### src/rtl/dma_peripheral_port.sv
// Peripheral side of a demand-mode DMA channel: 8-deep byte FIFO between a
// device and a DMA controller. Transfers are paced by DREQ/DACK and the IOR/IOW strobes.
module dma_peripheral_port (
    input  logic       clk,
    input  logic       reset,
    input  logic       enable,
    input  logic       dir,
    output logic       DREQ,
    input  logic       DACK,
    input  logic       IOR,
    input  logic       IOW,
    input  logic       EOP,
    input  logic [7:0] DMA_data_bus_in,
    output logic [7:0] DMA_data_bus_out,
    input  logic       dev_wr_en,
    input  logic [7:0] dev_wr_data,
    input  logic       dev_rd_en,
    output logic [7:0] dev_rd_data,
    output logic [3:0] fifo_count,
    output logic       dev_full,
    output logic       dev_empty,
    output logic       done,
    output logic       overflow,
    output logic       underrun
);

    localparam logic [1:0] IDLE  = 2'd0;
    localparam logic [1:0] ARMED = 2'd1;
    localparam logic [1:0] XFER  = 2'd2;
    localparam logic [1:0] DONE  = 2'd3;

    logic [1:0] state_q, state_d;
    logic       dir_q, dir_d;
    logic [7:0] mem_q [8];
    logic [2:0] wptr_q, wptr_d, rptr_q, rptr_d;
    logic [3:0] count_q, count_d;
    logic [7:0] head_q, head_d;
    logic       dreq_q, dreq_d;
    logic       ior_q, iow_q;
    logic       done_q, ovf_q, unr_q;

    logic       empty, full, xfer_act, ior_edge, iow_edge;
    logic       dma_pop_req, dma_push_req, pop_req, push_req, do_pop, do_push;
    logic [7:0] wdata;

    assign empty    = (count_q == 4'd0);
    assign full     = (count_q == 4'd8);
    assign ior_edge = IOR & ~ior_q;
    assign iow_edge = IOW & ~iow_q;
    assign xfer_act = (state_q == XFER) && DACK;

    // DMA side only moves data on a strobe edge while acknowledged in XFER
    assign dma_pop_req  = xfer_act && !dir_q && ior_edge;
    assign dma_push_req = xfer_act &&  dir_q && iow_edge;
    assign pop_req      = dma_pop_req  | dev_rd_en;
    assign push_req     = dma_push_req | dev_wr_en;
    assign wdata        = dma_push_req ? DMA_data_bus_in : dev_wr_data;

    // A pop frees a slot, so a full FIFO still accepts a same-cycle push
    assign do_pop  = pop_req && !empty;
    assign do_push = push_req && (!full || do_pop);

    always_comb begin
        state_d = state_q;
        dir_d   = dir_q;
        if (!enable) begin
            state_d = IDLE;
        end else begin
            case (state_q)
                IDLE: begin
                    state_d = ARMED;
                    dir_d   = dir;
                end
                ARMED, XFER: begin
                    if (DACK && EOP) state_d = DONE;
                    else if (DACK)   state_d = XFER;
                    else             state_d = ARMED;
                end
                default: state_d = DONE;
            endcase
        end
    end

    always_comb begin
        wptr_d  = do_push ? wptr_q + 3'd1 : wptr_q;
        rptr_d  = do_pop  ? rptr_q + 3'd1 : rptr_q;
        count_d = count_q + {3'b000, do_push} - {3'b000, do_pop};
        // Head register reads 0 when empty; bypass the write when it lands at the head
        if (count_d == 4'd0)                  head_d = 8'h00;
        else if (do_push && wptr_q == rptr_d) head_d = wdata;
        else                                  head_d = mem_q[rptr_d];
        dreq_d = ((state_q == ARMED) || (state_q == XFER)) && (dir_q ? !full : !empty);
    end

    always_ff @(posedge clk) begin
        if (do_push) mem_q[wptr_q] <= wdata;
    end

    always_ff @(posedge clk) begin
        if (!reset) begin
            state_q <= IDLE;
            dir_q   <= 1'b0;
            wptr_q  <= 3'd0;
            rptr_q  <= 3'd0;
            count_q <= 4'd0;
            head_q  <= 8'h00;
            dreq_q  <= 1'b0;
            ior_q   <= 1'b0;
            iow_q   <= 1'b0;
            done_q  <= 1'b0;
            ovf_q   <= 1'b0;
            unr_q   <= 1'b0;
        end else begin
            state_q <= state_d;
            dir_q   <= dir_d;
            wptr_q  <= wptr_d;
            rptr_q  <= rptr_d;
            count_q <= count_d;
            head_q  <= head_d;
            dreq_q  <= dreq_d;
            ior_q   <= IOR;
            iow_q   <= IOW;
            done_q  <= (state_d == DONE);
            if (push_req && full && !do_pop) ovf_q <= 1'b1;
            if (dma_pop_req && empty)        unr_q <= 1'b1;
        end
    end

    assign DMA_data_bus_out = (DACK && IOR && !empty) ? mem_q[rptr_q] : 8'h00;
    assign DREQ        = dreq_q;
    assign dev_rd_data = head_q;
    assign fifo_count  = count_q;
    assign dev_full    = full;
    assign dev_empty   = empty;
    assign done        = done_q;
    assign overflow    = ovf_q;
    assign underrun    = unr_q;

endmodule

### config.mk
export PLATFORM = asap7
export DESIGN_NAME = dma_peripheral_port
export DESIGN_NICKNAME = d
export VERILOG_FILES = /design/src/rtl/dma_peripheral_port.sv
export SDC_FILE = /design/constraint.sdc
export NUM_CORES = 1
export LEC_CHECK = 0
export ABC_AREA = 0
export ABC_CLOCK_PERIOD_IN_PS = 340
export BUFFER_PORTS_ARGS = -buffer_cell BUFx2_ASAP7_75t_R
export CAP_MARGIN = 25
export CORE_MARGIN = 1
export CORE_UTILIZATION = 45
export CORNER = BC
export DETAILED_ROUTE_END_ITERATION = 10
export SETUP_SLACK_MARGIN = 30.0
export SYNTH_ARGS = -nofsm -noshare
export SYNTH_HDL_FRONTEND = slang
export SYNTH_SLANG_ARGS = --single-unit
export TNS_END_PERCENT = 30
### constraint.sdc
# times in ps, capacitances in fF
create_clock -name clk -period 340 [get_ports clk]
set_input_delay 17 -clock clk [delete_from_list [all_inputs] [get_ports clk]]
set_output_delay 17 -clock clk [all_outputs]
set_load 0.5 [all_outputs]
* After elaboration in Yosys (flattened, before gate mapping) *
Memory sizes are Yosys's and may differ from the RTL's. A register that Yosys moved wholly into a read port is not among the register bits.
Index checks and enable logic that the tools add are counted.

storage, ports and cells
  output and inout port bits = 26
  memories = 1
  register bits = 19
  logic and storage cells = 64
  RAM bits = 64

memory list
  memory  words  bits a word  rd ports  clocked after memory_dff  write ports  RTL line  source
  mem_q   8      8            2         2                         1            34        logic [7:0] mem_q [8];

cells by class
  reductions and logical operators = 26
  $add $sub $neg = 4
  multiplexer cells = 11
  bitwise operators = 7
  equality and inequality tests = 4

operators by type and width
  kind                                                 count
  two-way mux 8 bit                                    2
  logical AND 1 bit                                    14
  zero test 4 bit                                      2
  adder 3 x 1 -> 3 bit, second input constant          2
  two-way mux 2 bit                                    3
  two-way mux 3 bit                                    2
  adder 4 x 1 -> 4 bit                                 1
  equality test 2 bit, second input constant           2
  equality test 4 bit, second input constant           1
  zero test 1 bit                                      4
  case mux 2 bit (2 select lines)                      1
  OR reduction 2 bit                                   2
  subtractor 4 x 1 -> 4 bit                            1
  two-way mux 1 bit                                    3
  NOT 1 bit                                            3
  AND 1 bit                                            2
  equality test 2 x 1 -> 1 bit, second input constant  1
  zero test 2 bit                                      1
  logical OR 1 bit                                     2
  OR 1 bit                                             2
  AND reduction 2 bit                                  1

* Longest topological paths before layout *
Gate-level depths: netlist of the first run.

  depth in word-level cells = 12
  mapped depth = 13

* Least setup slack after synthesis of the first run *
Ideal clock, no wire load.

  path type = register -> register
  start = register state_q[0]
  end = register head_q[0] (netlist: dev_rd_data[0]) (read register of mem_q)
  period minus slack after synthesis = 313.5 ps
  setup time = 15.1 ps
  arrival time = 298.5 ps
  data required time = 324.9 ps
  cell stages (with the launch flop) = 14
  slack = 26.5 ps
  path through = DFFHQNx1 INVx1 OR5x1 BUFx3 AO32x1 BUFx6f OR2x2 AO21x1 FAx1 XNOR2x2 XNOR2x2 AO21x1 AO211x2 OA21x2

between the ends
  word-level cells in the longest chain between the ends = 12
  elaborated cells between the ends (all ways) = 16
  classes of those cells = 2 x add/sub; 1 x eq/ne; 1 x mux; 2 x bitwise; 10 x reduce/logical

RTL lines
  element                         RTL line  source
  start, declared                 32        logic [1:0] state_q, state_d;
  start signal, assigned          114       state_q <= state_d;
  equality test 2 bit (*)         50        assign xfer_act = (state_q == XFER) && DACK;
  logical AND 1 bit (*)           50
  logical AND 1 bit (2 in a row)  53        assign dma_pop_req = xfer_act && !dir_q && ior_edge;
  OR 1 bit                        55        assign pop_req = dma_pop_req | dev_rd_en;
  logical AND 1 bit               60        assign do_pop = pop_req && !empty;
  logical OR 1 bit                61        assign do_push = push_req && (!full || do_pop);
  logical AND 1 bit               61
  adder 4 x 1 -> 4 bit            87        count_d = count_q + {3'b000, do_push} - {3'b000, do_pop};
  subtractor 4 x 1 -> 4 bit       87
  zero test 4 bit                 89        if (count_d == 4'd0) head_d = 8'h00;
  OR reduction 2 bit (no line)    -
  end, declared                   37        logic [7:0] head_q, head_d;

Mark *: on every way between the ends. The rest lies on a longest branch, timed or not.
A chain may end at the register's enable or synchronous reset.

* Final worst setup path of the first run *
  start = register count_q[2] (netlist: fifo_count[2])
  end = register head_q[0] (netlist: dev_rd_data[0]) (read register of mem_q)

between the ends
  word-level cells in the longest chain between the ends = 9
  elaborated cells between the ends (all ways) = 12
  classes of those cells = 2 x add/sub; 1 x eq/ne; 1 x mux; 8 x reduce/logical

RTL lines
  element                       RTL line  source
  start, declared               36        logic [3:0] count_q, count_d;
  start signal, assigned        118       count_q <= count_d;
  zero test 4 bit               46        assign empty = (count_q == 4'd0);
  zero test 1 bit               60
  logical AND 1 bit             60
  logical OR 1 bit              61
  logical AND 1 bit             61
  adder 4 x 1 -> 4 bit          87
  subtractor 4 x 1 -> 4 bit     87
  zero test 4 bit               89
  OR reduction 2 bit (no line)  -

Parallel ways exist; a longest one is shown, timed or not.

==> impl_metrics.csv, run 1 <==
group,metric,value,unit
clocking,numCtsBuffers,9,
hold_path,min_path_type,"in -> reg",
setup_path,critPathRequiredTime,380,ps
floorplanning,die_h,15.0,µm
grt,grt_pass1_vias,4827,
cells_and_area,fin_nets,696,
drt,first_pass_iters,4,
power_and_ir_drop,swShare,37.4,%
floorplanning,num_io_pins,52,
clocking,cts_tree,"done",
synthesis,ys_ff_latch,91,
setup_path,slowest_stage,"DFFHQNx1",
placement,placedCellCount,738,
grt,grt_first_pass_wirelength,2570,µm
cells_and_area,finalInstanceArea,82.2,µm²
drt,wl_per_cell,2.18,µm
setup_path,critPathCaptureType,"flip-flop",
clocking,post_cts_resized,0,
synthesis,synth_cell_types,37,
timing,timing.final.ws_setup,38.3,ps
setup_path,regToRegEndpoint,"dev_rd_data[0]",
synthesis,synth_top_area_share,35.0,%
synthesis,syn_area_per_cell,0.121,µm²
drt,drt-m2-wl,745,µm
timing,finalMaxSlewViolations,0,
hold_path,worstHoldEndpoint,"iow_q",
drt,via_count,5393,
clocking,cts_hold_buf,14,
power_and_ir_drop,pwr-share-comb,52.7,%
synthesis,seq_area_frac_synth,35.0,%
placement,port_buffers,51,
job,maxCapViolations,0,
timing,rsz0062_at_grt,"false",
clocking,clock_latency,49,ps
cells_and_area,instances_no_fill,768,
power_and_ir_drop,power_density,25300,nW/µm²
setup_path,r2r-start,"fifo_count[2]",
drt,wl_m4,112,µm
timing,final.setup.tns,0,ps
placement,gp_congestion,0.562,
timing,fin_worst_skew,4.27,ps
power_and_ir_drop,vdd_drop_max,0.00819,V
placement,placed_area,79.6,µm²
setup_path,rrSetupSlack,38,ps
placement,place_ws,38.8,ps
setup_path,cp.arrival,342,ps
cells_and_area,num_antenna_cells,0,
timing,fin_crit_sh,88.7,%
cells_and_area,syn_to_final_growth,8.36,%
drt,viasPerCell,7.02,
run_status,status,"finished, final reports clean",
drt,drc,0,
timing,fmax,3.31,GHz
clocking,cts.reportedPaths.clkPinSlew,21,ps
drt,ant_nets,0,
power_and_ir_drop,p_sw,0.777,mW
setup_path,worst-setup-path-type,"reg -> reg",
timing,setup_violations,0,
grt,grt_max_degree,65,
floorplanning,rows,47,
power_and_ir_drop,seq_power_share,35.8,%
cells_and_area,drive_gt1_share,42.1,%
setup_path,path_cells,"INVx4, OR4x2, OA21x2, OR2x2, AO21x1, FAx1, XNOR2x2, XNOR2x2, AO21x1, AO211x2, OA21x2",
timing,tightest_slew,165,ps
setup_path,critPathMaxFanout,8,
timing,relSlewSlack,48.4,%
synthesis,yosysTopAreaCell,"DFFHQNx1",
timing,whs,5.96,ps
clocking,cts_setup_buffers,0,
grt,track_usage,9.14,%
power_and_ir_drop,power.internal,1.30,mW
drt,top_layer,"M5",
setup_path,r2r_cells,11,
setup_path,max_stage_delay,56,ps
power_and_ir_drop,p_leak,54.5,nW
clocking,clock_path_buffers,2,
timing,min_period,302,ps
synthesis,postSynthCellCount,627,
synthesis,ys_warn_count,1,
synthesis,synthesis.nets,654,
clocking,cts_sinks,91,
floorplanning,fp.dieArea,225,µm²
hold_path,worstHoldStart,"IOW",
drt,dr_wl_m3,774,µm
floorplanning,initial_utilization,46.3,%
floorplanning,core-area,164,µm²
placement,place_hpwl,1160,µm
synthesis,synthesis.area,75.9,µm²
clocking,cts-root-buf,"BUFx4",
clocking,cts-htree-levels,3,
timing,hold_violations,0,
power_and_ir_drop,power_frac_clock,11.5,%
setup_path,crit_path_start_kind,"flip-flop",
floorplanning,die_w,15.0,µm
synthesis,yosys-top-cells-area,"DFFHQNx1 (35%), NAND2x1 (20%), OA21x2 (11%)",
drt,routed_wl,1670,µm
drt,drt_iter0_markers,152,
grt,grt_overflow,0,
hold_path,min_path_cells,4,
-- layer usage --
layer	vias up	track usage, %
M1	2156	-
M5	0	2.35
M2	2965	22.9
M4	41	1.89
M7	-	0
M6	0	0
M3	231	17.4
-- critical path: cells and delay by family (launching register included) --
family	cells	cell delay (ps)
xor gates and xnor gates	2	49
and+or+nand+nor	2	60
DFF	1	56
AOI/OAI and AO/OA	5	98
buffers and inverters	1	9
adders and majority gates	1	18
-- layout make-up --
type                            instances  area [µm²]
Clock inverter                          1      0.0729
Fill cell                             888        81.6
Multi-Input combinational cell        429        42.7
Sequential cell                        91        26.6
Inverter                               66        3.11
Timing Repair Buffer                   72        5.47
Clock buffer                           15        1.53
Tap cell                               94        2.74
-- state kept, by name, summed over array words and instances (netlist names) --
register and flops:
underrun 1, wptr_q 3, state_q 2, iow_q 1, mem_q 64, dir_q 1
DREQ 1, fifo_count 4, rptr_q 3, ior_q 1, dev_rd_data 8, done 1
overflow 1
-- synth_stat cells (all sizes together) --
cell / number
AND2: 31
XOR2: 1
NOR2: 3
OR2: 3
AO33: 16
NAND2: 170
OR3: 25
BUF: 41
OAI21: 1
AOI21: 2
OA21: 82
MAJ: 1
AND4: 4
AO21: 13
OR5: 2
OA211: 34
AO32: 2
AND3: 18
OR4: 3
INV: 66
FA: 1
AO211: 1
XNOR2: 16
DFFHQN: 91
-- cell usage in the layout, fill, tap and decap left out, types with 2 or more instances in the layout --
cell type,Yosys,routed
OA21x2,82,82
BUFx6f,3,2
INVx2,4,4
BUFx4,0,9
AO21x1,12,12
INVx3,2,3
OR5x1,2,2
BUFx2,23,67
NAND2x1,170,170
AO32x1,2,2
AND4x1,3,3
BUFx3,13,5
OR2x2,2,2
AO33x2,16,16
XNOR2x1,3,3
XNOR2x2,13,13
AOI21x1,2,2
DFFHQNx1,91,90
AND3x1,18,18
INVx1,58,58
NOR2x1,2,2
OR3x1,25,25
BUFx4f,2,4
OA211x2,34,34
AND2x2,31,31
OR4x2,2,2
-- power groups by stage --
stage / combinational (mW) / sequential, mW / clock, mW
2_1_floorplan: 0.954 / 0.745 / 0
3_3_place_gp: 1.08 / 0.761 / 0
3_5_place_dp: 1.09 / 0.761 / 0
4_1_cts: 1.10 / 0.746 / 0.240
5_1_grt: 1.15 / 0.753 / 0.251
6_report: 1.10 / 0.746 / 0.238
-- metrics by stage --
step           utilization, %  power, mW
2_1_floorplan               -       1.70
3_3_place_gp             48.6       1.85
3_5_place_dp             48.6       1.85
4_1_cts                  50.2       2.08
5_1_grt                  50.2       2.15
6_report                 50.2       2.08
-- worst max path at each step --
stage / start / end / slack (ps)
4_1_cts: fifo_count[2] / dev_rd_data[0] / 40
2_1_floorplan: state_q[0] / dev_rd_data[0] / 26
3_5_place_dp: fifo_count[2] / dev_rd_data[0] / 39
3_3_place_gp: fifo_count[2] / dev_rd_data[3] / 43
6_report: fifo_count[2] / dev_rd_data[0] / 38
5_1_grt: state_q[0] / dev_rd_data[0] / 30
-- cells by family (layout without fill, tap and decap cells) --
family                   count (synthesis)  count (layout)  synth area share, %
flip-flops                              91              91                 35.0
AO/OA/AOI/OAI                          151             151                 21.9
XOR/XNOR                                17              17                 3.65
AND/OR/NAND/NOR                        259             259                 30.3
buffers and inverters                  107             154                 8.69
adder cells (fa/ha/maj)                  2               2                0.442
(Power assumes the default switching activity.)
==> run 2, diff against run 1 <==
--- a/config.mk
+++ b/config.mk
@@ -7,7 +7,7 @@
 export LEC_CHECK = 0
 export ABC_AREA = 0
 export ABC_CLOCK_PERIOD_IN_PS = 340
-export BUFFER_PORTS_ARGS = -buffer_cell BUFx2_ASAP7_75t_R
+export BUFFER_PORTS_ARGS = -buffer_cell BUFx4_ASAP7_75t_R
 export CAP_MARGIN = 25
 export CORE_MARGIN = 1
 export CORE_UTILIZATION = 45
==> run 2 against run 1 <==
  * Hold slack worse by 1.7 ps
  * First-iteration DRC count is 33% lower
  * Utilization is 1.6 points higher
  * Power is 6.3% higher
  * Final area is 3.1% higher
  * Cell count is 0.26% higher
  * Register-to-register slack hardly changed
  * Sequential cell count stayed put
  * Combinational power hardly changed
  * Clock skew is 0.38 ps lower
  * Setup slack worse by 1.4 ps
==> impl_metrics.csv, run 2 (synthesized netlist as in run 1, its figures left out) <==
group,metric,value,unit
clocking,cts-root-buf,"BUFx4",
floorplanning,initial_utilization,46.3,%
run_status,status,"finished, final reports clean",
cells_and_area,top_register,"mem_q",
drt,routed_wl,1650,µm
drt,drc,0,
clocking,post_cts_resized,0,
clocking,cts_tree,"done",
floorplanning,num_io_pins,52,
timing,final.setup.tns,0,ps
grt,grt_max_degree,65,
cells_and_area,layout_commonest_cell,"NAND2x1",
placement,place_hpwl,1160,µm
setup_path,worst-setup-path-type,"reg -> out",
setup_path,critPathCaptureType,"output pin",
drt,wl_per_cell,2.14,µm
power_and_ir_drop,vdd_drop_max,0.00723,V
cells_and_area,num_antenna_cells,0,
floorplanning,rows,47,
timing,setup_violations,0,
timing,rsz0062_at_grt,"false",
clocking,cts.reportedPaths.clkPinSlew,22,ps
setup_path,cp.arrival,286,ps
timing,relSlewSlack,47.8,%
cells_and_area,largest_register_ff_count,64,
cells_and_area,fillers,856,
placement,gp_congestion,0.548,
job,maxCapViolations,0,
cells_and_area,final_cell_mix,"NAND2x1 (170), DFFHQNx1 (90), OA21x2 (82)",
clocking,cts_sinks,91,
drt,viasPerCell,6.99,
cells_and_area,drive_gt1_share,42.3,%
placement,port_buffers,51,
drt,via_count,5379,
drt,drt_iter0_markers,102,
timing,hold_violations,0,
drt,ant_nets,0,
clocking,clock_latency,51,ps
power_and_ir_drop,power_density,26100,nW/µm²
clocking,clock_path_buffers,2,
grt,grt_overflow,0,
cells_and_area,fin_nets,698,
drt,first_pass_iters,4,
setup_path,rrSetupSlack,40,ps
power_and_ir_drop,p_total,2.21,mW
floorplanning,die_w,15.0,µm
timing,timing.final.ws_setup,36.9,ps
timing,fin_crit_sh,89.2,%
cells_and_area,finalInstanceArea,84.8,µm²
timing,finalMaxSlewViolations,0,
floorplanning,core-area,164,µm²
timing,fmax,3.30,GHz
floorplanning,die_h,15.0,µm
floorplanning,fp.dieArea,225,µm²
grt,track_usage,9.16,%
power_and_ir_drop,p_leak,57.3,nW
placement,placed_area,81.0,µm²
setup_path,crit_path_start_kind,"flip-flop",
setup_path,critPathMaxFanout,64,
timing,tightest_slew,167,ps
placement,place_ws,38.9,ps
grt,grt_first_pass_wirelength,2590,µm
clocking,cts_setup_buffers,0,
clocking,cts_hold_buf,16,
clocking,cts-htree-levels,3,
timing,min_period,303,ps
setup_path,critPathRequiredTime,323,ps
clocking,numCtsBuffers,9,
cells_and_area,syn_to_final_growth,11.8,%
grt,grt_pass1_vias,4953,
hold_path,min_path_type,"in -> reg",
timing,fin_worst_skew,3.89,ps
[run 2: changes by cell type in the layout (fill, tap and decap cells not counted), sizes merged]
| cell | previous run | this run |
|---|---|---|
| INV | 67 | 69 |
[run 2: critical path, cell delays in order, from the launching register on]
cell and delay, ps:
DFFHQNx2 50, BUFx3 45, NAND2x1 29, OA211x2 25
OR3x1 13, AND3x1 21, BUFx4 20
[run 2: where the power goes]
group	switching (mW)	leakage (nW)	total, mW	internal, mW
combinational	0.508	41.7	1.12	0.613
clock	0.156	2.35	0.346	0.189
sequential	0.129	13.2	0.745	0.616
total	0.793	57.3	2.21	1.42
[run 2: area by class of cell]
type / count / area (µm²) / share of cell area, %
clock buffers: 13 / 2.26 / 2.67
clock inverters: 3 / 0.350 / 0.413
inverters: 66 / 3.11 / 3.66
multi-input cells: 429 / 42.7 / 50.4
flip-flops and latches: 91 / 26.6 / 31.3
well taps: 94 / 2.74 / 3.23
repair buffers: 74 / 7.04 / 8.30
[run 2: routing by layer]
layer / routed length [µm] / track usage [%] / vias to the layer above
M7: 0 / 0 / -
M3: 774 / 17.8 / 248
M4: 121 / 2.88 / 39
M1: - / - / 2163
M6: 0 / 0 / 0
M2: 724 / 22.1 / 2929
M5: 28 / 1.67 / 0
[run 2: through the flow]
step                hold WS (ps)  cells  utilization [%]
floorplan                   16.5    627                -
global placement            36.0    738             49.5
detailed placement          36.3    738             49.5
CTS                         2.71    770             51.8
global route                1.28    770             51.8
finish                      4.23    770             51.8
[run 2: final timing paths]
path	start	to	cells after the start
hold / removal	dir	dir_q	4
setup / recovery	rptr_q[0]	DMA_data_bus_out[7]	6
hold reg to reg	mem_q[1][1]	mem_q[1][1]	2
setup reg to reg	fifo_count[2]	dev_rd_data[4]	11
==> run 3, diff against run 2 <==
--- a/config.mk
+++ b/config.mk
@@ -6,12 +6,12 @@
 export NUM_CORES = 1
 export LEC_CHECK = 0
 export ABC_AREA = 0
-export ABC_CLOCK_PERIOD_IN_PS = 340
 export BUFFER_PORTS_ARGS = -buffer_cell BUFx4_ASAP7_75t_R
 export CAP_MARGIN = 25
 export CORE_MARGIN = 1
 export CORE_UTILIZATION = 45
 export CORNER = BC
+export CTS_BUF_LIST = BUFx4_ASAP7_75t_R
 export DETAILED_ROUTE_END_ITERATION = 10
 export SETUP_SLACK_MARGIN = 30.0
 export SYNTH_ARGS = -nofsm -noshare
==> run 3 against run 2 <==
  * Combinational power is essentially flat
  * Setup slack lost 3.2 ps
  * Sequential power is essentially flat
  * Cell count is the same
  * Via count grew 0.15%
  * Final area shrank 1.2%
  * First-iteration DRC count grew 8.8%
  * Global-route usage is essentially flat
  * Utilization shrank 0.64 points
  * Register-to-register slack is essentially flat
  * Critical endpoint unchanged
==> impl_metrics.csv, run 3 (synthesized netlist as in run 1, its figures left out) <==
group,metric,value,unit
run_status,status,"finished, final reports clean",
floorplanning,core-area,164,µm²
cells_and_area,top_register,"mem_q",
cells_and_area,final_cell_mix,"NAND2x1 (170), DFFHQNx1 (90), OA21x2 (82)",
grt,grt_overflow,0,
drt,drc,0,
setup_path,cp.arrival,289,ps
power_and_ir_drop,p_total,2.10,mW
drt,dr_wl_m3,780,µm
placement,port_buffers,51,
timing,final.setup.tns,0,ps
setup_path,crit_path_start_kind,"flip-flop",
timing,setup_violations,0,
grt,grt_pass1_vias,4955,
setup_path,slowest_stage,"DFFHQNx2",
setup_path,path_cells,"BUFx3, NAND2x1, OA211x2, OR3x1, AND3x1, BUFx4",
setup_path,critPathRequiredTime,323,ps
power_and_ir_drop,p_leak,56.2,nW
power_and_ir_drop,power_frac_clock,11.2,%
power_and_ir_drop,power.internal,1.31,mW
clocking,cts-root-buf,"BUFx4",
setup_path,critPathCaptureType,"output pin",
clocking,cts_sinks,91,
floorplanning,num_io_pins,52,
timing,hold_violations,0,
power_and_ir_drop,p_sw,0.794,mW
cells_and_area,syn_to_final_growth,10.4,%
grt,track_usage,9.18,%
clocking,numCtsBuffers,9,
setup_path,worst-setup-path-type,"reg -> out",
timing,fin_worst_skew,3.85,ps
cells_and_area,layout_commonest_cell,"NAND2x1",
clocking,cts_tree,"done",
cells_and_area,drive_gt1_share,42.3,%
timing,tightest_slew,173,ps
drt,viasPerCell,7.00,
cells_and_area,seqCellArea,26.6,µm²
floorplanning,die_w,15.0,µm
clocking,cts.reportedPaths.clkPinSlew,22,ps
floorplanning,rows,47,
clocking,clock_path_buffers,2,
placement,gp_congestion,0.548,
timing,min_period,306,ps
timing,fmax,3.26,GHz
power_and_ir_drop,pwr-share-comb,53.4,%
clocking,clock_latency,51,ps
clocking,cts-htree-levels,3,
grt,grt_max_degree,65,
cells_and_area,num_antenna_cells,0,
cells_and_area,fillers,863,
drt,top_layer,"M5",
drt,drt_iter0_markers,111,
drt,via_count,5387,
power_and_ir_drop,vdd_drop_max,0.00567,V
power_and_ir_drop,swShare,37.8,%
drt,drt-m2-wl,721,µm
power_and_ir_drop,power_density,25100,nW/µm²
floorplanning,initial_utilization,46.3,%
power_and_ir_drop,seq_power_share,35.5,%
clocking,post_cts_resized,0,
grt,grt_first_pass_wirelength,2590,µm
placement,place_hpwl,1160,µm
setup_path,critPathMaxFanout,64,
drt,first_pass_iters,3,
drt,wl_per_cell,2.15,µm
timing,finalMaxSlewViolations,0,
cells_and_area,largest_register_ff_count,64,
drt,ant_nets,0,
floorplanning,die_h,15.0,µm
drt,wl_m4,121,µm
floorplanning,fp.dieArea,225,µm²
setup_path,max_stage_delay,50,ps
timing,relSlewSlack,45.9,%
timing,rsz0062_at_grt,"false",
drt,routed_wl,1660,µm
cells_and_area,multi_input_area,42.7,µm²
job,maxCapViolations,0,
timing,fin_crit_sh,90.1,%
hold_path,min_path_type,"in -> reg",
cells_and_area,fin_nets,698,
[run 3: cell types whose count changed in the layout (fill, tap and decap cells not counted)]
cell and change:
BUFx12 -2, BUFx24 -2, INVx2 +2, INVx4 +2
[run 3: final cells by class]
class                           instances  share of cell area, %
Clock buffer                            9                   1.10
Clock inverter                          7                  0.766
Inverter                               66                   3.71
Multi-Input combinational cell        429                   51.0
Sequential cell                        91                   31.7
Tap cell                               94                   3.27
Timing Repair Buffer                   74                   8.41
[run 3: worst paths after layout]
check | startpoint | end | slack [ps] | depth (start not counted)
min | dir | dir_q | 5 | 4
max reg2reg | fifo_count[2] | dev_rd_data[4] | 39 | 11
min reg2reg | mem_q[1][1] | mem_q[1][1] | 49 | 2
max | rptr_q[0] | DMA_data_bus_out[7] | 34 | 6
[run 3: per-stage QoR]
step	hold slack [ps]	utilization (%)	setup slack [ps]	cells	cell area [µm²]
6_report	4.51	51.1	33.7	770	83.7
4_1_cts	2.77	51.1	40.1	770	83.7
3_5_place_dp	36.3	49.5	38.9	738	81.0
5_1_grt	1.27	51.1	30.5	770	83.7
3_3_place_gp	36.0	49.5	42.9	738	81.0
2_1_floorplan	16.5	-	26.5	627	75.9
[run 3: power by group through the flow]
stage / Clock [mW] / Combinational, mW / Sequential (mW)
floorplan: 0 / 0.954 / 0.745
global placement: 0 / 1.11 / 0.762
detailed placement: 0 / 1.11 / 0.762
CTS: 0.237 / 1.12 / 0.745
global route: 0.249 / 1.17 / 0.754
finish: 0.235 / 1.12 / 0.745
[run 3: repair_timing]
action                                 in CTS  in global routing
hold buffers                               16                  0
setup buffers                               0                  0
endpoints found under the hold margin      17                  0
[run 3: critical path: cells and delay by family (launching register included)]
family	cells	cell delay, ps
flops	1	50
simple gates	3	64
compound gates	1	26
buf+inv	2	64
[run 3: routing by layer]
layer / up-vias / global-route usage (%)
M1: 2163 / -
M2: 2949 / 21.9
M3: 238 / 17.8
M4: 37 / 2.73
M5: 0 / 2.16
M6: 0 / 0
M7: - / 0
